--- src/rtl/snn_pkg.sv ---
`default_nettype none
// ============================================================================
//  Module      : snn_pkg
//  Description : Shared constants, width helper and weight-vector type for
//                the spiking neural network column (neurons, array, STDP).
//  Revision    : 1.0 - initial release
// ============================================================================
package snn_pkg;

  // Width of an unsigned weighted spike sum over rf synapses of wbits each.
  // The worst case rf * (2^wbits - 1) always fits in this width.
  function automatic int sum_bits(input int rf, input int wbits);
    return wbits + $clog2(rf + 1);
  endfunction

  // Default column geometry
  localparam int c_def_rf       = 16;
  localparam int c_def_wbits    = 3;
  localparam int c_def_pot_bits = 8;
  localparam int c_def_sum_bits = sum_bits(c_def_rf, c_def_wbits);
  localparam int c_def_v_bits   = c_def_pot_bits + c_def_sum_bits + 1;

  // Packed per-synapse weight vector, [synapse][weight bit]
  typedef logic [c_def_rf-1:0][c_def_wbits-1:0] weight_vec_t;

endpackage
`default_nettype wire

--- src/rtl/lif_neuron_if.sv ---
`default_nettype none
// ============================================================================
//  Module      : lif_neuron_if
//  Description : Step/spike bundle between a spike source and one LIF neuron.
//  Revision    : 1.0 - initial release
// ============================================================================
interface lif_neuron_if
  import snn_pkg::*;
#(
  parameter int RF       = c_def_rf,
  parameter int WBITS    = c_def_wbits,
  parameter int POT_BITS = c_def_pot_bits
);

  logic                          step_valid;
  logic [RF-1:0]                 spikes_in;
  logic [RF-1:0][WBITS-1:0]      weights;
  logic                          inhibit;
  logic                          spike_out;
  logic [POT_BITS-1:0]           potential;
  logic                          refractory;

  // Spike source / stimulus side
  modport master (
    output step_valid, spikes_in, weights, inhibit,
    input  spike_out, potential, refractory
  );

  // Neuron side
  modport slave (
    input  step_valid, spikes_in, weights, inhibit,
    output spike_out, potential, refractory
  );

endinterface
`default_nettype wire

--- src/rtl/snn_weighted_sum.sv ---
`default_nettype none
// ============================================================================
//  Module      : snn_weighted_sum
//  Description : Combinational adder tree computing sum(spikes_in[i]*w[i]).
//                Leaves are padded to a power of two with zeros.
//  Revision    : 1.0 - initial release
// ============================================================================
module snn_weighted_sum
  import snn_pkg::*;
#(
  parameter int RF       = c_def_rf,
  parameter int WBITS    = c_def_wbits,
  parameter int SUM_BITS = sum_bits(RF, WBITS)
) (
  input  wire logic [RF-1:0]            spikes_in,
  input  wire logic [RF-1:0][WBITS-1:0] weights,
  output logic      [SUM_BITS-1:0]      sum
);

  localparam int c_levels = $clog2(RF);
  localparam int c_leaves = 1 << c_levels;

  // Heap-ordered tree: node n has children 2n and 2n+1, leaves at c_leaves..
  logic [SUM_BITS-1:0] w_tree [1:2*c_leaves-1];

  // Gate each weight by its spike, then reduce pairwise towards the root
  always_comb begin
    for (int i = 0; i < c_leaves; i++) begin
      w_tree[c_leaves + i] = '0;
    end
    for (int i = 0; i < RF; i++) begin
      if (spikes_in[i]) begin
        w_tree[c_leaves + i] = SUM_BITS'(weights[i]);
      end
    end
    for (int n = c_leaves - 1; n >= 1; n--) begin
      w_tree[n] = w_tree[2*n] + w_tree[2*n + 1];
    end
  end

  assign sum = w_tree[1];

endmodule
`default_nettype wire

--- src/rtl/lif_neuron.sv ---
`default_nettype none
// ============================================================================
//  Module      : lif_neuron
//  Description : Two-stage leaky integrate-and-fire neuron. Stage 1 registers
//                the weighted spike sum; stage 2 integrates it into a
//                saturating membrane potential with leak, threshold fire,
//                refractory hold-off and lateral inhibit.
//  Revision    : 1.0 - initial release
// ============================================================================
module lif_neuron
  import snn_pkg::*;
#(
  parameter int RF        = c_def_rf,
  parameter int WBITS     = c_def_wbits,
  parameter int POT_BITS  = c_def_pot_bits,
  parameter int THRESHOLD = 8,
  parameter int LEAK      = 1,
  parameter int REFRAC    = 2
) (
  input  wire logic     clk,
  input  wire logic     rst,
  lif_neuron_if.slave   nif
);

  localparam int c_sum_bits = sum_bits(RF, WBITS);
  // One extra sign bit over potential+sum so the subtraction cannot wrap
  localparam int c_v_bits   = POT_BITS + c_sum_bits + 1;
  // A 1-bit counter that is never loaded keeps REFRAC = 0 legal
  localparam int c_ref_bits = (REFRAC > 0) ? $clog2(REFRAC + 1) : 1;

  localparam logic [c_ref_bits-1:0] c_refrac_load = c_ref_bits'(REFRAC);
  localparam logic [POT_BITS-1:0]   c_threshold   = POT_BITS'(THRESHOLD);
  localparam logic [c_v_bits-1:0]   c_leak        = c_v_bits'(LEAK);
  localparam logic [POT_BITS-1:0]   c_pot_max     = '1;

  logic [c_sum_bits-1:0]    w_sum;
  logic [c_sum_bits-1:0]    r_sum_q;
  logic                     r_s1_valid;
  logic [POT_BITS-1:0]      r_potential;
  logic [c_ref_bits-1:0]    r_ref_cnt;
  logic                     r_spike;
  logic signed [c_v_bits-1:0] w_v;
  logic [POT_BITS-1:0]      w_clamped;
  logic                     w_fire;
  logic                     w_ref_active;

  snn_weighted_sum #(
    .RF       (RF),
    .WBITS    (WBITS),
    .SUM_BITS (c_sum_bits)
  ) u_wsum (
    .spikes_in (nif.spikes_in),
    .weights   (nif.weights),
    .sum       (w_sum)
  );

  // Stage 1: capture the weighted sum on each time-step strobe
  always_ff @(posedge clk) begin
    if (rst) begin
      r_sum_q    <= '0;
      r_s1_valid <= 1'b0;
    end else begin
      r_s1_valid <= nif.step_valid;
      if (nif.step_valid) begin
        r_sum_q <= w_sum;
      end
    end
  end

  // Candidate potential: leak applied, clamped to [0, max], then compared
  always_comb begin
    w_v = $signed({{(c_v_bits - POT_BITS){1'b0}}, r_potential})
        + $signed({{(c_v_bits - c_sum_bits){1'b0}}, r_sum_q})
        - $signed(c_leak);
    if (w_v[c_v_bits-1]) begin
      w_clamped = '0;
    end else if (|w_v[c_v_bits-2:POT_BITS]) begin
      w_clamped = c_pot_max;
    end else begin
      w_clamped = w_v[POT_BITS-1:0];
    end
    w_fire = (w_clamped > c_threshold);
  end

  assign w_ref_active = (r_ref_cnt != '0);

  // Stage 2: refractory countdown, integrate/fire, inhibit overrides update
  always_ff @(posedge clk) begin
    if (rst) begin
      r_potential <= '0;
      r_ref_cnt   <= '0;
      r_spike     <= 1'b0;
    end else begin
      r_spike <= 1'b0;
      // The countdown runs on integrated steps even while inhibited
      if (r_s1_valid && w_ref_active) begin
        r_ref_cnt <= r_ref_cnt - c_ref_bits'(1);
      end
      if (nif.inhibit) begin
        r_potential <= '0;
      end else if (r_s1_valid) begin
        if (w_ref_active) begin
          r_potential <= '0;
        end else if (w_fire) begin
          r_spike     <= 1'b1;
          r_potential <= '0;
          r_ref_cnt   <= c_refrac_load;
        end else begin
          r_potential <= w_clamped;
        end
      end
    end
  end

  assign nif.spike_out  = r_spike;
  assign nif.potential  = r_potential;
  assign nif.refractory = w_ref_active;

endmodule
`default_nettype wire

--- src/flat_wrapper.sv ---
// flat-port wrapper written by rule: the top's interface ports become plain ports
module lif_neuron_flat import snn_pkg::*;
#(
  parameter int RF        = c_def_rf,
  parameter int WBITS     = c_def_wbits,
  parameter int POT_BITS  = c_def_pot_bits,
  parameter int THRESHOLD = 8,
  parameter int LEAK      = 1,
  parameter int REFRAC    = 2
)
  (clk, rst, nif_step_valid, nif_spikes_in, nif_weights, nif_inhibit, nif_spike_out, nif_potential, nif_refractory);
  lif_neuron_if #(.RF(RF), .WBITS(WBITS), .POT_BITS(POT_BITS)) nif_i ();
  input  wire logic clk;
  input  wire logic rst;
  input wire logic [$bits(nif_i.step_valid)-1:0] nif_step_valid;
  input wire logic [$bits(nif_i.spikes_in)-1:0] nif_spikes_in;
  input wire logic [$bits(nif_i.weights)-1:0] nif_weights;
  input wire logic [$bits(nif_i.inhibit)-1:0] nif_inhibit;
  output wire logic [$bits(nif_i.spike_out)-1:0] nif_spike_out;
  output wire logic [$bits(nif_i.potential)-1:0] nif_potential;
  output wire logic [$bits(nif_i.refractory)-1:0] nif_refractory;
  assign nif_i.step_valid = nif_step_valid;
  assign nif_i.spikes_in = nif_spikes_in;
  assign nif_i.weights = nif_weights;
  assign nif_i.inhibit = nif_inhibit;
  assign nif_spike_out = nif_i.spike_out;
  assign nif_potential = nif_i.potential;
  assign nif_refractory = nif_i.refractory;
  lif_neuron #(.RF(RF), .WBITS(WBITS), .POT_BITS(POT_BITS), .THRESHOLD(THRESHOLD), .LEAK(LEAK), .REFRAC(REFRAC)) u_core (.clk(clk), .rst(rst), .nif(nif_i));
endmodule
--- config.mk ---
export PLATFORM = ihp-sg13g2
export DESIGN_NAME = lif_neuron_flat
export DESIGN_NICKNAME = d
export VERILOG_FILES = /design/src/rtl/snn_pkg.sv /design/src/rtl/lif_neuron_if.sv /design/src/rtl/snn_weighted_sum.sv /design/src/rtl/lif_neuron.sv /design/src/flat_wrapper.sv
export SDC_FILE = /design/constraint.sdc
export NUM_CORES = 1
export LEC_CHECK = 0
export BUFFER_PORTS_ARGS = -buffer_cell sg13g2_buf_4
export CAP_MARGIN = 10
export CORE_MARGIN = 20
export CORE_UTILIZATION = 55
export DETAILED_ROUTE_END_ITERATION = 16
export GPL_ROUTABILITY_DRIVEN = 0
export GPL_TIMING_DRIVEN = 0
export PLACE_DENSITY = 0.88
export SLEW_MARGIN = 10
export SYNTH_ARGS = -nofsm -noshare
export SYNTH_HDL_FRONTEND = slang
export SYNTH_HIERARCHICAL = 1
export SYNTH_SLANG_ARGS = --single-unit
--- constraint.sdc ---
create_clock -name clk -period 3.6 [get_ports clk]
set_input_delay 0.18 -clock clk [delete_from_list [all_inputs] [get_ports clk]]
set_output_delay 0.18 -clock clk [all_outputs]
set_load 0.01 [all_outputs]
--- ihp-sg13g2_excerpts/config.mk ---
# Excerpt of ihp-sg13g2/config.mk
# A value set with ?= is a default, which the design's own settings replace.
export DONT_USE_CELLS += \
sg13g2_lgcp_1 \
sg13g2_sighold \
sg13g2_slgcp_1 \
sg13g2_dfrbp_2
export MIN_ROUTING_LAYER    ?= Metal2
export MAX_ROUTING_LAYER    ?= Metal5
--- ihp-sg13g2_excerpts/tech.lef ---
# Excerpt of ihp-sg13g2/lef/sg13g2_tech.lef
LAYER Metal2
  TYPE ROUTING ;
  DIRECTION VERTICAL ;
  PITCH 0.48 ;
  WIDTH 0.20 ;
END Metal2
LAYER Metal3
  TYPE ROUTING ;
  DIRECTION HORIZONTAL ;
  PITCH 0.42 ;
  WIDTH 0.20 ;
END Metal3
LAYER Metal4
  TYPE ROUTING ;
  DIRECTION VERTICAL ;
  PITCH 0.48 ;
  WIDTH 0.20 ;
END Metal4
LAYER Metal5
  TYPE ROUTING ;
  DIRECTION HORIZONTAL ;
  PITCH 0.42 ;
  WIDTH 0.20 ;
END Metal5
# Excerpt of ihp-sg13g2/lef/sg13g2_stdcell.lef
SITE CoreSite
  CLASS CORE ;
  SIZE 0.48 BY 3.78 ;
END CoreSite
--- ihp-sg13g2_excerpts/setRC.tcl ---
# Excerpt of ihp-sg13g2/setRC.tcl
# Resistance in kohm and capacitance in pF, per um of wire. Final timing uses extracted values instead.
set_layer_rc -layer Metal2 -resistance 2.53519E-03 -capacitance 1.69121E-04
set_layer_rc -layer Metal3 -resistance 1.54329E-03 -capacitance 1.82832E-04
set_layer_rc -layer Metal4 -resistance 6.31424E-04 -capacitance 1.66454E-04
set_layer_rc -layer Metal5 -resistance 6.84051E-04 -capacitance 8.57431E-05
set_wire_rc -signal -resistance 2.07259E-03 -capacitance 1.73072E-04
set_wire_rc -clock -resistance 2.48603E-03 -capacitance 1.44812E-04
--- ihp-sg13g2_excerpts/cells.lib ---
/* Parts of the Liberty data used for synthesis and timing (excerpt, values as in the source). It
   holds, for a selection of cell families, the type with the most total area after synthesis of the
   first run. Some cells of the worst setup path after layout of the first run are included. Delay
   tables are given for some arcs of that path, cut to the rows and columns near its slews and
   loads. Of an arc's conditions, only those that set its delay on the path are kept. The other
   tables are samples, cut to their first index points. Everything else is left out. */
/* ihp-sg13g2/lib/sg13g2_stdcell_typ_1p20V_25C.lib */
library (sg13g2_stdcell_typ_1p20V_25C) {
  delay_model : table_lookup;
  capacitive_load_unit (1,pf);
  leakage_power_unit : "1pW";
  time_unit : "1ns";
  voltage_unit : "1V";
  nom_temperature : 25;
  nom_voltage : 1.2;
  operating_conditions (sg13g2_stdcell_typ_1p20V_25C) {
    process : 1;
    temperature : 25;
    voltage : 1.2;
  }
  power_lut_template (POWER_7x7ds1) {
    variable_1 : input_transition_time;
    variable_2 : total_output_net_capacitance;
  }
  lu_table_template (TIMING_DELAY_7x7ds1) {
    variable_1 : input_net_transition;
    variable_2 : total_output_net_capacitance;
  }
  power_lut_template (passive_POWER_7x1ds1) {
    variable_1 : input_transition_time;
  }
  cell (sg13g2_a21oi_1) {
    area : 9.072;
    pin (Y) {
      direction : "output";
      function : "!((A1*A2)+B1)";
      timing () {
        related_pin : "A1";
        timing_sense : negative_unate;
        timing_type : combinational;
        cell_fall (TIMING_DELAY_7x7ds1) {
          index_1 ("0.0186, 0.0966, 0.174, 0.3294");
          index_2 ("0.001, 0.0234, 0.039");
          values ( \
            "0.0394872, 0.134277, 0.198303", \
            "0.0686326, 0.176287, 0.240891", \
            "0.0868663, 0.213236, 0.281434", \
            "0.112125, 0.271752, 0.351187" \
          );
        }
      }
    }
    pin (A1) {
      direction : "input";
      capacitance : 0.00301392;
    }
    pin (A2) {
      direction : "input";
      capacitance : 0.00304949;
    }
    pin (B1) {
      direction : "input";
      capacitance : 0.00287829;
    }
  }
  cell (sg13g2_and4_2) {
    area : 16.3296;
    pin (X) {
      direction : "output";
      function : "(A*B*C*D)";
      timing () {
        related_pin : "C";
        timing_sense : positive_unate;
        timing_type : combinational;
        cell_rise (TIMING_DELAY_7x7ds1) {
          index_1 ("0.0186, 0.0966");
          index_2 ("0.001, 0.0468, 0.078");
          values ( \
            "0.164102, 0.26281, 0.310518", \
            "0.193103, 0.292539, 0.340481" \
          );
        }
      }
    }
    pin (A) {
      direction : "input";
      capacitance : 0.00237367;
    }
    pin (B) {
      direction : "input";
      capacitance : 0.00249258;
    }
    pin (C) {
      direction : "input";
      capacitance : 0.00249039;
    }
    pin (D) {
      direction : "input";
      capacitance : 0.0024971;
    }
  }
  cell (sg13g2_buf_4) {
    area : 14.5152;
    pin (X) {
      direction : "output";
      function : "A";
      timing () {
        related_pin : "A";
        timing_sense : positive_unate;
        timing_type : combinational;
        cell_rise (TIMING_DELAY_7x7ds1) {
          index_1 ("0.0186, 0.0966");
          index_2 ("0.001, 0.0936");
          values ( \
            "0.0708627, 0.146472", \
            "0.112562, 0.189354" \
          );
        }
      }
    }
    pin (A) {
      direction : "input";
      capacitance : 0.00370215;
    }
  }
  cell (sg13g2_dfrbpq_1) {
    area : 48.9888;
    cell_leakage_power : 510.516;
    pin (Q) {
      direction : "output";
      function : "IQ";
    }
    pin (CLK) {
      direction : "input";
      capacitance : 0.00276968;
      internal_power () {
        rise_power (passive_POWER_7x1ds1) {
          index_1 ("0.0186, 0.0966");
          values ( \
            "0.0110468, 0.0106605" \
          );
        }
      }
    }
    pin (D) {
      direction : "input";
      capacitance : 0.00141962;
    }
    pin (RESET_B) {
      direction : "input";
      capacitance : 0.00508666;
    }
    ff (IQ,IQN) {
      clear : "RESET_B'";
      clocked_on : "CLK";
      next_state : "D";
    }
  }
  cell (sg13g2_mux2_1) {
    area : 18.144;
    pin (X) {
      direction : "output";
      function : "(!S*A0)+(S*A1)";
      timing () {
        related_pin : "S";
        timing_sense : negative_unate;
        timing_type : combinational;
        when : "(A0 * !A1)";
        cell_rise (TIMING_DELAY_7x7ds1) {
          index_1 ("0.0186, 0.0966");
          index_2 ("0.001, 0.0234");
          values ( \
            "0.115562, 0.184804", \
            "0.148863, 0.218209" \
          );
        }
      }
    }
    pin (A0) {
      direction : "input";
      capacitance : 0.00278055;
    }
    pin (A1) {
      direction : "input";
      capacitance : 0.00288461;
    }
    pin (S) {
      direction : "input";
      capacitance : 0.00505031;
    }
  }
  cell (sg13g2_nand2_1) {
    area : 7.2576;
    cell_leakage_power : 81.2456;
    pin (Y) {
      direction : "output";
      function : "!(A*B)";
      timing () {
        related_pin : "B";
        timing_sense : negative_unate;
        timing_type : combinational;
        cell_rise (TIMING_DELAY_7x7ds1) {
          index_1 ("0.0186, 0.0966");
          index_2 ("0.001, 0.0234");
          values ( \
            "0.0264791, 0.090237", \
            "0.0522366, 0.133473" \
          );
        }
      }
    }
    pin (A) {
      direction : "input";
      capacitance : 0.00288593;
    }
    pin (B) {
      direction : "input";
      capacitance : 0.00297812;
    }
  }
  cell (sg13g2_xnor2_1) {
    area : 14.5152;
    cell_leakage_power : 194.767;
    pin (Y) {
      direction : "output";
      function : "!(A^B)";
      timing () {
        related_pin : "B";
        timing_sense : positive_unate;
        timing_type : combinational;
        when : "A";
        cell_rise (TIMING_DELAY_7x7ds1) {
          index_1 ("0.0186, 0.0966, 0.174");
          index_2 ("0.001, 0.0234, 0.039");
          values ( \
            "0.0680719, 0.134896, 0.177704", \
            "0.100331, 0.168662, 0.211868", \
            "0.121679, 0.190904, 0.234317" \
          );
        }
      }
      timing () {
        related_pin : "B";
        timing_sense : non_unate;
        timing_type : combinational;
        cell_rise (TIMING_DELAY_7x7ds1) {
          index_1 ("0.0186, 0.0966, 0.174, 0.3294");
          index_2 ("0.001, 0.0234, 0.039");
          values ( \
            "0.04714, 0.18021, 0.270233", \
            "0.0754391, 0.216223, 0.306536", \
            "0.0931871, 0.250497, 0.341779", \
            "0.117208, 0.310498, 0.410206" \
          );
        }
      }
      internal_power () {
        related_pin : "B";
        rise_power (POWER_7x7ds1) {
          index_1 ("0.0186, 0.0966, 0.174");
          index_2 ("0.001, 0.0234, 0.039");
          values ( \
            "0.00795466, 0.0079216, 0.00774113", \
            "0.00761747, 0.00777512, 0.00773681", \
            "0.00762305, 0.00778906, 0.00773407" \
          );
        }
      }
    }
    pin (A) {
      direction : "input";
      capacitance : 0.00562179;
    }
    pin (B) {
      direction : "input";
      capacitance : 0.00508831;
    }
  }
}
# Word level (Yosys, flattened, before mapping)
# Index checks and enable logic that the tools add are counted.
# word_totals
elab_cells	56
out_inout_bits	10
reg_bits	20
input_bits	68
# op_classes
n_addsub	18
mux	26
order_cmp	1
n_bitwise	1
reduce_logical	5
# ops
op	n
8-bit adder	14
3-bit 2-to-1 mux	16
8-bit 2-to-1 mux	4
17-bit by 2-bit subtractor with 17-bit output (second input constant)	1
2-bit 2-to-1 mux	5
8-bit by 8-bit adder with 9-bit output	1
8-bit by 4-bit greater-than comparator with 1-bit output (second input constant)	1
8-bit OR reduction	1
3-bit by 3-bit adder with 4-bit output	1
4-bit OR reduction	1
2-bit nonzero test	1
2-bit OR reduction	1
2-bit by 1-bit subtractor with 2-bit output (second input constant)	1
1-bit logical AND	1
1-bit 2-to-1 mux	1
1-bit inverter	1

# Longest topological paths before layout
# Gate-level depths: netlist of the first run.
# depth
word_depth	10
depth_mapped	20
depth_no_buf	17

# Modules after synthesis
# Netlist of the first run, hierarchy kept.
# modules_own_cells
mod	seq_area_each_um2	instances	cells_per_inst	area_per_inst_um2
snn_weighted_sum	0.0	1	377	4011.1
lif_neuron	783.8	1	128	1839.7

# Worst setup path after synthesis of the first run
# No wires, ideal clock.
# synth_timing
path_type	input -> register
from	in nif_spikes_in[12]
to	reg u_core.r_sum_q[5]
slack_ns	1.171
path_buffers	2
arrival_ns	2.303
stages	19
setup_time_ns	0.126
required_time_ns	3.474
path_cell_list	buf_16 > a22oi_1 > o21ai_1 > xor2_1 > xnor2_1 > nor3_1 > o21ai_1 > nand4_1 > and4_2 > and4_2 > o21ai_1 > a21oi_2 > a22oi_1 > a21o_2 > buf_8 > mux2_1 > nand4_1 > nand2_1 > a21oi_1
# synth_via
elab_chain_len	5
# synth_lines
item	line	rtl
start, declared	flat_wrapper.sv:16	input wire logic [$bits(nif_i.spikes_in)-1:0] nif_spikes_in;
3-bit 2-to-1 mux	snn_weighted_sum.sv:32	if (spikes_in[i]) begin
8-bit adder (4 in a row)	snn_weighted_sum.sv:37	w_tree[n] = w_tree[2*n] + w_tree[2*n + 1];
named net u_core.w_sum[5]	lif_neuron.sv:36	logic [c_sum_bits-1:0] w_sum;
end signal, assigned	lif_neuron.sv:65	r_sum_q <= w_sum;
end, declared	lif_neuron.sv:37	logic [c_sum_bits-1:0] r_sum_q;
# The timed path passes the listed nets, and every way through them passes these cells.
# A chain may end at the register's enable or synchronous reset.

# Worst setup path in the final report of the first run
# layout_timing
from	in nif_spikes_in[2]
to	reg u_core.r_sum_q[5]
# The elaborated chain is that of the path after synthesis.

# The excerpt's cells in the synthesized netlist of the first run
# synth_cell_usage
cell	n	area_um2
xnor2_1	65	943.5
dfrbpq_1	16	783.8
nand2_1	89	645.9
a21oi_1	37	335.7
buf_4	3	43.5
mux2_1	2	36.3
and4_2	2	32.7
other types (33)	291	3029.4
total	505	5850.8

# Worst setup path after layout of the first run, arc by arc
# With extracted wires. A load is pins plus wire; the timer also models wire resistance, so a delay can differ from the table's value at that load.
# layout_path_start
path_type	input -> register
input_arrival_ns	0.1800
# layout_path_arcs
cell	pins	edges	wire_delay_in_ns	input_transition_ns	output_load_pF	arc_delay_ns
buf_4	A->X	rise->rise	0.0001	0.0001	0.0132	0.0709
nand2_1	A->Y	rise->fall	0.0001	0.0294	0.0165	0.0998
xnor2_1	B->Y	fall->fall	0.0002	0.1030	0.0057	0.1254
xnor2_1	B->Y	fall->rise	0.0000	0.0570	0.0142	0.1420
xnor2_1	B->Y	rise->rise	0.0001	0.1473	0.0061	0.1300
xnor2_1	B->Y	rise->rise	0.0000	0.0967	0.0293	0.2500
a21oi_1	A1->Y	rise->fall	0.0009	0.2647	0.0243	0.2517
nand4_1	D->Y	fall->rise	0.0002	0.1910	0.0043	0.1049
and4_2	C->X	rise->rise	0.0001	0.0740	0.0077	0.1992
and4_2	C->X	rise->rise	0.0001	0.0504	0.0122	0.2000
o21ai_1	A1->Y	rise->fall	0.0001	0.0589	0.0161	0.1273
a21oi_2	A2->Y	fall->rise	0.0002	0.1140	0.0087	0.1060
a22oi_1	B1->Y	rise->fall	0.0001	0.0677	0.0084	0.0888
a21o_2	B1->X	fall->fall	0.0001	0.0927	0.0101	0.1636
buf_8	A->X	fall->fall	0.0001	0.0406	0.0247	0.0818
mux2_1	S->X	fall->rise	0.0004	0.0251	0.0035	0.1262
nand4_1	C->Y	rise->fall	0.0000	0.0351	0.0045	0.1124
nand2_1	B->Y	fall->rise	0.0000	0.0904	0.0048	0.0637
a21oi_1	A1->Y	rise->fall	0.0000	0.0485	0.0040	0.0638
# layout_capture
arrival_ns	2.6906
required_time_ns	3.6568
slack_ns	0.9662

==> results.txt, run 1 <==
- STA classifies the critical path startpoint as a primary input.
- Slew Limit Fails: 0
* Metal3 Routed Length: 4820 µm
* Boundary pin count: 78
- The number of setup buffers added after CTS is 0.
* Total core area: 10100 µm²
- Setup WS pre-CTS: 0.788 ns
* Number of distinct library cells after synthesis: 40
- Fraction of layout instances using a drive strength above 1: 0.161
- Setup violation total in the final timing report: 0
* Worst path slowest cell: xnor2_1
- The pre-antenna-repair detailed-routing pass consisted of 4 iterations.
- The net count of the finished layout is 665.
* Tightest Hold Check Type: primary input to register
* Pins over their fanout limit: 0
- Ranking of synthesized cells by area: xnor2_1 16%, dfrbpq_1 13%, nand2_1 11%
- The floorplan has 26 rows.
* Sequence of cells on the critical path: buf_4, nand2_1, xnor2_1, xnor2_1, xnor2_1, xnor2_1, a21oi_1, nand4_1, and4_2, and4_2, o21ai_1, a21oi_2, a22oi_1, a21o_2, buf_8, mux2_1, nand4_1, nand2_1, a21oi_1
- Area growth, synth to finish: 19.7%
- After the first detailed-routing iteration, the DRC count stood at 239.
- Metal2 routed wirelength after detailed routing: 6920 µm
* Die height: 143 µm
* Largest fanout on the critical path: 6
* Clock latency at the later pin of the worst-skew pair: 0.18 ns
- Total leakage power: 0.235 µW
- Transition time at the pin with the least slew margin: 0.312 ns
* Final std cells w/o fill: 595
* Largest net degree at the start of global routing: 9
- A synthesized cell averages 11.6 µm².
- Initial antenna violation count: 0
- Total Neg Setup Slack: 0 ns
- The filler cells instantiated in the layout total 545.
- Number of hold buffers added after CTS: 0
* Fraction of post-synthesis cell area in the top cell type by area: 0.161
- Setup repair after global routing left no endpoint under its margin.
* Cell count after synthesis: 505
- Max frequency: 380 MHz
* Number of diodes added for antenna fixing: 0
- Clock slew at the register clock pins of the worst setup and hold paths: 0.03 ns
* Dominant cell type by area after synthesis: xnor2_1
- Part of the cycle the worst path needs: 0.732
- The tool flagged a number of max-cap violations equal to 0.
- For this run, the slowest stage of the critical path takes 0.25 ns.
- For this run, the share of the core covered by cells in the final layout is 0.694.
- Leading cell types by count after synthesis: 89 x nand2_1, 65 x xnor2_1, 48 x o21ai_1, 37 x a21oi_1, 24 x nor2_1
- Worst Setup Path Type: primary input to register
- Post-Place Cells: 590
- The number of hold-slack violations in the final timing report came to 0.
- Internal reg-to-reg setup slack: around 1.9 ns
- The cell sitting at the root of the clock tree is a buf_4.
- Minimum period implied by the final worst setup slack: 2.63 ns
- Number of global-route vias before repair: about 3400
- The initial utilization of the core area, before any placement, comes to 0.580.
- Across the routed clock network, the largest skew measured is 0.00762 ns.
- The synthesized design contains 16 register bits.
- Once detail routing completed, the nets flagged for antenna violations numbered 0.
* Cell Area, Synth: 5850 µm²
* Outcome: finished, final reports clean
- TritonCTS built the clock tree.
- Share of synthesized area occupied by flip-flops and latches: 0.134
* Relative slew slack: 0.876
- The clock net in this run drives a total of 16 sinks.
- At the worst endpoint, the arrival time is roughly 2.7 ns.
- Final wirelength: 12300 µm
* Critical Path RT: 3.66 ns
* Mean routed wirelength per cell: approximately 21 µm
- The final route contains 3619 vias.
* Type of destination of the critical path: register
* Number of H-tree levels: 2
- Tap insertion was completed with 0 tapcells.
* Routed length on Metal4: 541 µm
- Remaining routing DRC violations: 0
- Quantity of I/O buffers inserted on ports: 64
* Die area: slightly above 20000 µm²
* Max Buffers Root-to-Sink: 2
- The first global-routing pass estimated 19800 µm of wire.
- After global routing the overflow that remains totals 0.
* Top FF cell, synth: dfrbpq_1
- Global-route usage over all layers: 0.0818
* Mean number of vias per cell: 6.08
- The cell that appears most often on the critical path is xnor2_1.
* Synth warnings: 5
- Peak VDD IR: 6.77 mV
* Areal power density over the cells: 212 nW/µm²
- The most common cell in the synthesized netlist is nand2_1.
* Post-cts gate resize count: 0
* Placed wire-length estimate: around 11000 µm
* Die Span X: 143 µm
* Min setup slack post-route: 0.966 ns
- Counting the buffers created by CTS gives 5.
[sequential cells by signal, indices dropped and copies added (netlist names)]
name / count
u_core/nif.potential: 4
u_core/r_ref_cnt: 2
u_core/nif.spike_out: 1
u_core/r_sum_q: 8
u_core/r_s1_valid: 1
[final timing paths]
kind                                                            from                                   end  depth (start not counted)
worst max-delay path                                nif_spikes_in[2]        u_core/r_sum_q[5]$_SDFFE_PP0P_                         19
worst min-delay path                                             rst        u_core/r_sum_q[6]$_SDFFE_PP0P_                          2
worst max register to register  u_core/nif.potential[0]$_SDFFE_PP0P_  u_core/nif.potential[0]$_SDFFE_PP0P_                          9
worst min register to register        u_core/r_sum_q[0]$_SDFFE_PP0P_        u_core/r_sum_q[0]$_SDFFE_PP0P_                          2
[cell type report]
| cell class | count | area [µm²] | share of cell area |
|---|---|---|---|
| Tie cell | 21 | 152 | 0.0218 |
| Clock buffer | 5 | 72.6 | 0.0104 |
| Buffer | 22 | 374 | 0.0534 |
| Inverter | 12 | 65.3 | 0.00932 |
| Multi-Input combinational cell | 452 | 4610 | 0.658 |
| Timing Repair Buffer | 67 | 951 | 0.136 |
| Sequential cell | 16 | 784 | 0.112 |
[layout by cell type, fill, tap and decap left out, types with 3 or more instances in the layout]
cell type and instances:
nor3_1 12, inv_1 12, xnor2_1 65, buf_4 72, dfrbpq_1 16, o21ai_1 48, nand2b_1 22, a221oi_1 4
nor4_1 3, buf_1 12, xor2_1 17, a21o_1 14, nand4_1 16, nor2_1 24, nor2b_1 7, nand2_2 4
buf_8 7, a21oi_1 37, tielo 5, or2_1 12, and2_1 16, nand2_1 89, and3_1 4, or4_1 3
tiehi 16, a22oi_1 16, nand3_1 22
[worst max-delay path: cells and delay by family]
family / cells / cell delay [ns]
xor gates and xnor gates: 4 / 0.65
AOI/OAI and AO/OA: 6 / 0.80
muxes: 1 / 0.13
buffers and inverters: 2 / 0.15
and+or+nand+nor: 6 / 0.77
[report_power, final]
| part | total (µW) | switching, µW | internal [µW] |
|---|---|---|---|
| clock network | 90.2 | 39.2 | 50.8 |
| registers | 295 | 17.0 | 278 |
| logic | 1100 | 591 | 509 |
[logic make-up after synthesis]
logic type                share of synthesized area
buffers and inverters                        0.0750
and+or+nand+nor                               0.366
other                                       0.00372
DFF                                           0.134
AOI/OAI and AO/OA                             0.212
muxes                                       0.00620
xor gates and xnor gates                      0.203
[metal layers]
layer | vias to the layer above | part of all wire | global-route usage
Metal3 | 122 | 0.39 | 0.115
Metal5 | - | 0.00073 | 0
Metal2 | 1589 | 0.56 | 0.225
Metal1 | 1905 | - | -
Metal4 | 3 | 0.044 | 0.000231
[stage by stage]
stage / hold slack, ns / area (µm²) / power, µW
finish: 0.136 / 7010 / 1490
global route: 0.122 / 7010 / 1600
CTS: 0.129 / 7010 / 1470
detailed placement: 0.318 / 6930 / 1380
global placement: 0.312 / 6910 / 1320
floorplan: 0.233 / 5980 / 1180
No activity file was read; power rests on OpenSTA's default activity.
==> run 2, diff against run 1 <==
==> constraint.sdc (replaced) <==
create_clock -name clk -period 2.55 [get_ports clk]
set_input_delay 0.1275 -clock clk [delete_from_list [all_inputs] [get_ports clk]]
set_output_delay 0.1275 -clock clk [all_outputs]
set_load 0.01 [all_outputs]
==> results.txt, run 2 (synthesis results as in run 1) <==
- Worst Setup Path Type: primary input to register
- The flip-flop count of the largest register, all copies and words added was 8 (unchanged).
- Final wirelength: 13200 µm (+7.5%)
* Global-route usage over all layers: 0.0819 (+0.000150)
- Placed wire-length estimate: 10800 µm (unchanged)
- The number of buffers created by CTS was 5 (unchanged).
- The transition time at the pin with the least slew margin came to 0.327 ns (+0.0150 ns).
* Areal power density over the cells: 295 nW/µm² (+39%)
* Number of maximum-capacitance constraint violations: 0 (unchanged)
* Router iterations before antenna repair: 4 (unchanged)
- Sequential cell area: 784 µm² (unchanged)
* Layout Utilization: 0.732 (+0.0383)
- The data required time of the worst path is 2.61 ns (-1.05 ns).
* Mean routed wirelength per cell: 20.9 µm (+1.1%)
- Max Buffers Root-to-Sink: 2 (unchanged)
- TritonCTS built the clock tree.
* Minimum period implied by the final worst setup slack: 2.50 ns
- In the layout the commonest cells are 84 x nand2_1, 71 x buf_4, 65 x xnor2_1.
- In this run the critical register-to-register path is launched from u_core/nif.potential[0]$_SDFFE_PP0P_.
- Relative to the synthesized area, the layout overhead comes to 26.3%.
- Worst setup startpoint: nif_spikes_in[15]
- The relative max-transition margin came to 0.870 (-0.00599).
* Die Span X: 143 µm (unchanged)
- The global-route wire length before repair was 19800 µm (+0.18%).
- STA classifies the critical path endpoint as a register.
* Number of diodes added for antenna fixing: 0 (unchanged)
- The number of hold-slack violations in the final timing report was 0 (unchanged).
- Number of design-rule violations left by the first detailed-router iteration: 306 (+28%)
- Boundary pin count: 78 (unchanged)
- The starting utilization of the core area was 0.580 (unchanged).
* Initial antenna violation count: 0 (unchanged)
- The register with the most flip-flops in the final layout is u_core/r_sum_q.
- Quantity of I/O buffers inserted on ports: 64 (unchanged)
* Most frequent standard cell in the layout excluding fill and tap cells: nand2_1
- Tightest Hold Check Type: primary input to register
- The largest net degree at the start of global routing was 9 (unchanged).
* Outcome: finished, final reports clean
- The core region area is 10100 µm² (unchanged).
- Clk_skew: 0.00767 ns (+0.0000520 ns)
* Antenna viol nets, final: 0 (unchanged)
- The final setup violation count is 0 (unchanged).
- Arrival time of data at the critical path endpoint: 2.55 ns (-0.14 ns)
- Total number of tap cells: 0 (unchanged)
* Routed via count: 3857 (+6.6%)
- The clock transition at the registers of the reported paths is 0.03 ns (about the same).
- In this run the clock root is driven by a buf_4.
- The row count is 26 (unchanged).
- Hold-critical path depth: 2 (unchanged)
* Number of inserted filler cells in the final layout: 502 (-7.9%)
* Number of global-route vias before repair: 3380 (+0.21%)
* Worst hold path startpoint: rst
- Setup repair after global routing could not meet its margin everywhere.
- Total Neg Setup Slack: 0 ns (unchanged)
- The post-cts hold buffer count came to 0 (unchanged).
* Global route total overflow: 0 (unchanged)
- Of the available clock period, the critical path in the final layout requires 0.979.
- The depth of the worst register-to-register path is 9 (unchanged).
- The leakage power figure was 0.219 µW (-6.6%).
* Die area: 20500 µm² (unchanged)
- The max-slew violation count is 0 (unchanged).
* Die height: 143 µm (unchanged)
- The maximum level of the CTS H-tree came to 2 (unchanged).
* Multi-input logic area: 4670 µm² (+1.5%)
- The max-fanout violation count is 0 (unchanged).
- The number of clock sinks is 16 (unchanged).
- Remaining routing DRC violations: 0 (unchanged)
- Fraction of layout instances using a drive strength above 1: 0.185 (+0.0235)
- Final nets: 703 (+5.7%)
- Derived from the worst setup path, the maximum achievable clock frequency is about 400 MHz.
- Largest fanout on the critical path: 5 (-1)
- The maximum resistive drop on vdd came to 7.81 mV (+15%).
- Type of element launching the critical path: primary input
* Mean number of vias per cell: 6.09 (+0.18%)
- Clock latency at the later pin of the worst-skew pair: 0.18 ns (about the same)
## run 2: cell count changes in the layout (fill, tap and decap cells not counted), moves of 3 or more
cell / previous run / this run
a21oi_2: 2 / 7
nor3_1: 12 / 9
a21oi_1: 37 / 32
nor3_2: 1 / 4
buf_2: 1 / 8
nand2_1: 89 / 84
buf_1: 12 / 43
nand2_2: 4 / 9
## run 2: what timing repair did
action,4_1_cts,5_1_grt
gates resized for setup,1,16
pin swaps,2,43
setup buffers,2,37
endpoints found under the setup margin,1,4
## run 2: power by group
group | total [µW] | internal [µW] | switching [µW]
Combinational | 1640 | 760 | 877
Sequential | 417 | 392 | 24.2
Clock | 127 | 71.7 | 55.5
## run 2: metal layers
metal	vias up	share of wire	GRT usage	wire, µm
Metal1	1981	-	-	-
Metal4	0	0.068	0.000231	899
Metal3	193	0.39	0.115	5110
Metal2	1683	0.55	0.226	7210
Metal5	-	0	0	0
## run 2: area by class of cell
type                       count  share of cell area
multi-input combinational    452               0.632
inverter                      12             0.00884
clock buffer                   5             0.00982
buffer                        21              0.0474
sequential                    16               0.106
tie                           21              0.0206
timing repair buffer         106               0.175
## run 2: final timing paths
path | slack [ns] | to
setup reg to reg | 0.82 | u_core/nif.potential[0]$_SDFFE_PP0P_
hold / removal | 0.08 | u_core/r_sum_q[6]$_SDFFE_PP0P_
setup / recovery | 0.05 | u_core/r_sum_q[5]$_SDFFE_PP0P_
hold reg to reg | 0.33 | u_core/r_sum_q[0]$_SDFFE_PP0P_
## run 2: worst max-delay path, stage by stage
cell,delay (ns)
buf_4,0.08
nand2_2,0.07
xnor2_1,0.12
xnor2_1,0.17
buf_2,0.13
nor2_1,0.15
or3_1,0.18
a21oi_2,0.09
o21ai_1,0.16
nand4_1,0.18
and4_2,0.17
o21ai_1,0.17
nand3_1,0.13
a22oi_1,0.14
a21o_2,0.14
mux2_1,0.17
nand4_1,0.04
nand2_1,0.07
a21oi_2,0.08
## run 2: per-stage QoR
| step | hold slack [ns] | total power (µW) | worst slack (ns) | instances | cell area, µm² |
|---|---|---|---|---|---|
| after global placement | 0.267 | 1870 | -0.106 | 587 | 6910 |
| after global routing | 0.0697 | 2340 | -0.151 | 633 | 7390 |
| after floorplan | 0.180 | 1670 | 0.173 | 523 | 5980 |
| after CTS | 0.0766 | 2080 | 0.0236 | 597 | 7030 |
| final | 0.0835 | 2180 | 0.0544 | 633 | 7390 |
| after detailed placement | 0.269 | 1940 | -0.209 | 590 | 6930 |
==> run 3, diff against run 2 <==
--- a/config.mk
+++ b/config.mk
@@ -5,14 +5,14 @@
 export SDC_FILE = /design/constraint.sdc
 export NUM_CORES = 1
 export LEC_CHECK = 0
-export BUFFER_PORTS_ARGS = -buffer_cell sg13g2_buf_4
 export CAP_MARGIN = 10
-export CORE_MARGIN = 20
+export CORE_MARGIN = 25
 export CORE_UTILIZATION = 55
 export DETAILED_ROUTE_END_ITERATION = 16
+export DONT_BUFFER_PORTS = 1
 export GPL_ROUTABILITY_DRIVEN = 0
 export GPL_TIMING_DRIVEN = 0
-export PLACE_DENSITY = 0.88
+export PLACE_DENSITY = 0.79
 export SLEW_MARGIN = 10
 export SYNTH_ARGS = -nofsm -noshare
 export SYNTH_HDL_FRONTEND = slang
==> results.txt, run 3 (synthesis results as in run 1) <==
- Die Span X: 153 µm (+7.0%)
- The maximum count of clock buffers along a single path was 2 (unchanged).
- Clock slew at the register clock pins of the worst setup and hold paths: 0.04 ns (about the same)
* Largest fanout on the critical path: 7 (+2)
- The post-layout total power is 2070 µW (-5.2%).
- The overall global routing resource usage is 0.0658 (-0.0162).
- From synthesis to final layout, the design area changed by 7.60%.
- The library cell used most frequently in the layout, excluding fill and tap cells, is nand2_1.
* Setup violation total in the final timing report: 0 (unchanged)
* Quantity of I/O buffers inserted on ports: 0 (-100%)
- The fmax is 419 MHz (+4.5%).
* Die area: 23500 µm² (+14%)
* Pins over their fanout limit: 0 (unchanged)
- The starting utilization of the core area was 0.582 (+0.00272).
- Relative slew slack: 0.876 (+0.00679)
- Clk_skew: 0.00164 ns (-0.00603 ns)
* Number of global-route vias before repair: 3284 (-2.8%)
- Global route total overflow: 0 (unchanged)
* Core Rows: 26 (unchanged)
- The per-cell routed wire length was 21.0 µm (+0.47%).
- By startpoint and endpoint, the worst setup path is classified as primary input to register.
- The max-slew violation count came to 0 (unchanged).
- Number of maximum-capacitance constraint violations: 0 (unchanged)
- Clock tree root buffer cell: buf_4
* Number of flip-flops in the largest register: 8 (unchanged)
- The global-route wire length before repair was 18600 µm (-5.8%).
- Largest net degree at the start of global routing: 9 (unchanged)
- TritonCTS Sinks: 16 (unchanged)
- Final wirelength: 11600 µm (-13%)
- Tightest Hold Check Type: primary input to register
- Highest-count cells in the layout ignoring fill and taps: 89 x nand2_1, 65 x xnor2_1, 48 x o21ai_1
- Number of diodes added for antenna fixing: 0 (unchanged)
- The sum of negative setup slack was 0 ns (unchanged).
- Outcome: finished, final reports clean
* Worst path slowest cell: o21ai_1
* Number of inserted filler cells in the final layout: 585 (+17%)
- Final nets: 621 (-12%)
* Transition time at the pin with the least slew margin: 0.310 ns (-0.0170 ns)
- The detailed-route DRC error count came to 0 (unchanged).
- Final hold viol count: 0 (unchanged)
- Initial antenna violation count: 0 (unchanged)
- Sequential cell area: 784 µm² (unchanged)
- The die boundary height is 153 µm (+7.0%).
- Unrepaired setup endpoints after global routing: true
- Total number of tap cells: 0 (unchanged)
* Type of element launching the critical path: primary input
- The number of design-rule violations left by the first detailed-router iteration is 196 (-36%).
* Cell type with the highest occurrence count on the critical path: a22oi_1
* Peak VDD IR: 3.90 mV (-50%)
- Type of destination of the critical path: register
- The cell count of the worst hold path came to 2 (unchanged).
* Part of the cycle the worst path needs: 0.937 (-0.0418)
- The total half-perimeter wirelength after legalization and detailed placement is 9850 µm (-8.6%).
- The final critical-path required period was 2.39 ns (-0.107 ns).
* Final standard cell area without fillers: 6300 µm² (-15%)
- Total leakage power: 0.261 µW (+19%)
- The power density of the placed cells is 328 nW/µm² (+11%).
- Fraction of layout instances using a drive strength above 1: 0.0835 (-0.101)
- The largest stage delay on the critical path came to 0.21 ns (+0.03 ns).
- Clock latency at the later pin of the worst-skew pair: 0.19 ns (about the same)
- Router iterations before antenna repair: 4 (unchanged)
* Cts bufs inserted: 5 (unchanged)
- The arrival time reported for the critical path endpoint is 2.46 ns (-0.09 ns).
* CTS tree: done
* Multi-input logic area: 4660 µm² (-0.39%)
* Antenna viol nets, final: 0 (unchanged)
- The via count normalized by instance count was 6.14 (+0.76%).
* Sequence of cells on the critical path: buf_8, a22oi_1, o21ai_1, xor2_1, xor2_1, nand3_1, buf_1, a21oi_1, nor3_1, o21ai_1, a22oi_1, o21ai_1, nand3_1, a22oi_1, a21o_2, nand3_1, a22oi_1, nand2_1, a21oi_2
* Hold slack: 0.0843 ns (+0.000861 ns)
- Boundary pin count: 78 (unchanged)
- Worst reg2reg path depth: 9 (unchanged)
* Routed via count: 3383 (-12%)
- Number of H-tree levels: 2 (unchanged)
- The core region area came to 10000 µm² (-0.47%).
- The register with the most flip-flops in the final layout is u_core/r_sum_q.
* Critical Path RT: 2.62 ns (about the same)
- Cell area after placement: 6000 µm² (-13%)
==> run 3: worst max-delay path: cells and delay by family <==
family	cells	cell delay [ns]
buf+inv	2	0.17
compound gates	10	1.27
xor+xnor	2	0.37
simple gates	5	0.52
==> run 3: cell type report <==
cell class                      instances  area share
Multi-Input combinational cell        452       0.739
Timing Repair Buffer                   24      0.0308
Inverter                               12      0.0104
Tie cell                               21      0.0242
Buffer                                 21      0.0591
Sequential cell                        16       0.124
Clock buffer                            5      0.0115
==> run 3: final timing paths <==
path / start / end / slack, ns
worst max-delay path: nif_spikes_in[8] / u_core/r_sum_q[6]$_SDFFE_PP0P_ / 0.16
worst min-delay path: nif_step_valid / u_core/r_sum_q[2]$_SDFFE_PP0P_ / 0.08
worst max register to register: u_core/nif.potential[0]$_SDFFE_PP0P_ / u_core/nif.potential[0]$_SDFFE_PP0P_ / 0.84
worst min register to register: u_core/r_sum_q[5]$_SDFFE_PP0P_ / u_core/r_sum_q[5]$_SDFFE_PP0P_ / 0.33
==> run 3: routing by layer <==
layer / vias to the layer above / global-route usage / wire (µm)
Metal5: - / 0 / 0
Metal4: 0 / 0 / 370
Metal3: 83 / 0.0999 / 4880
Metal2: 1484 / 0.171 / 6320
Metal1: 1816 / - / -
==> run 3: repair_timing <==
| item | CTS | global route |
|---|---|---|
| hold buffers | 1 | 0 |
| hold endpoints to repair | 1 | 0 |
| endpoints found under the setup margin | 0 | 3 |
| resized for setup | 0 | 10 |
| setup buffers | 0 | 20 |
==> run 3: per-stage QoR <==
stage	utilization	setup WS [ns]	instances
3_5_place_dp	0.598	-0.134	526
2_1_floorplan	-	0.173	523
3_3_place_gp	0.595	-0.0449	523
6_report	0.627	0.161	551
4_1_cts	0.606	0.0569	532
5_1_grt	0.627	-0.0621	551
==> run 3: power breakdown <==
part,switching (µW),internal [µW]
clock,56.5,71.7
sequential,24.1,392
combinational,829,693
total,909,1160
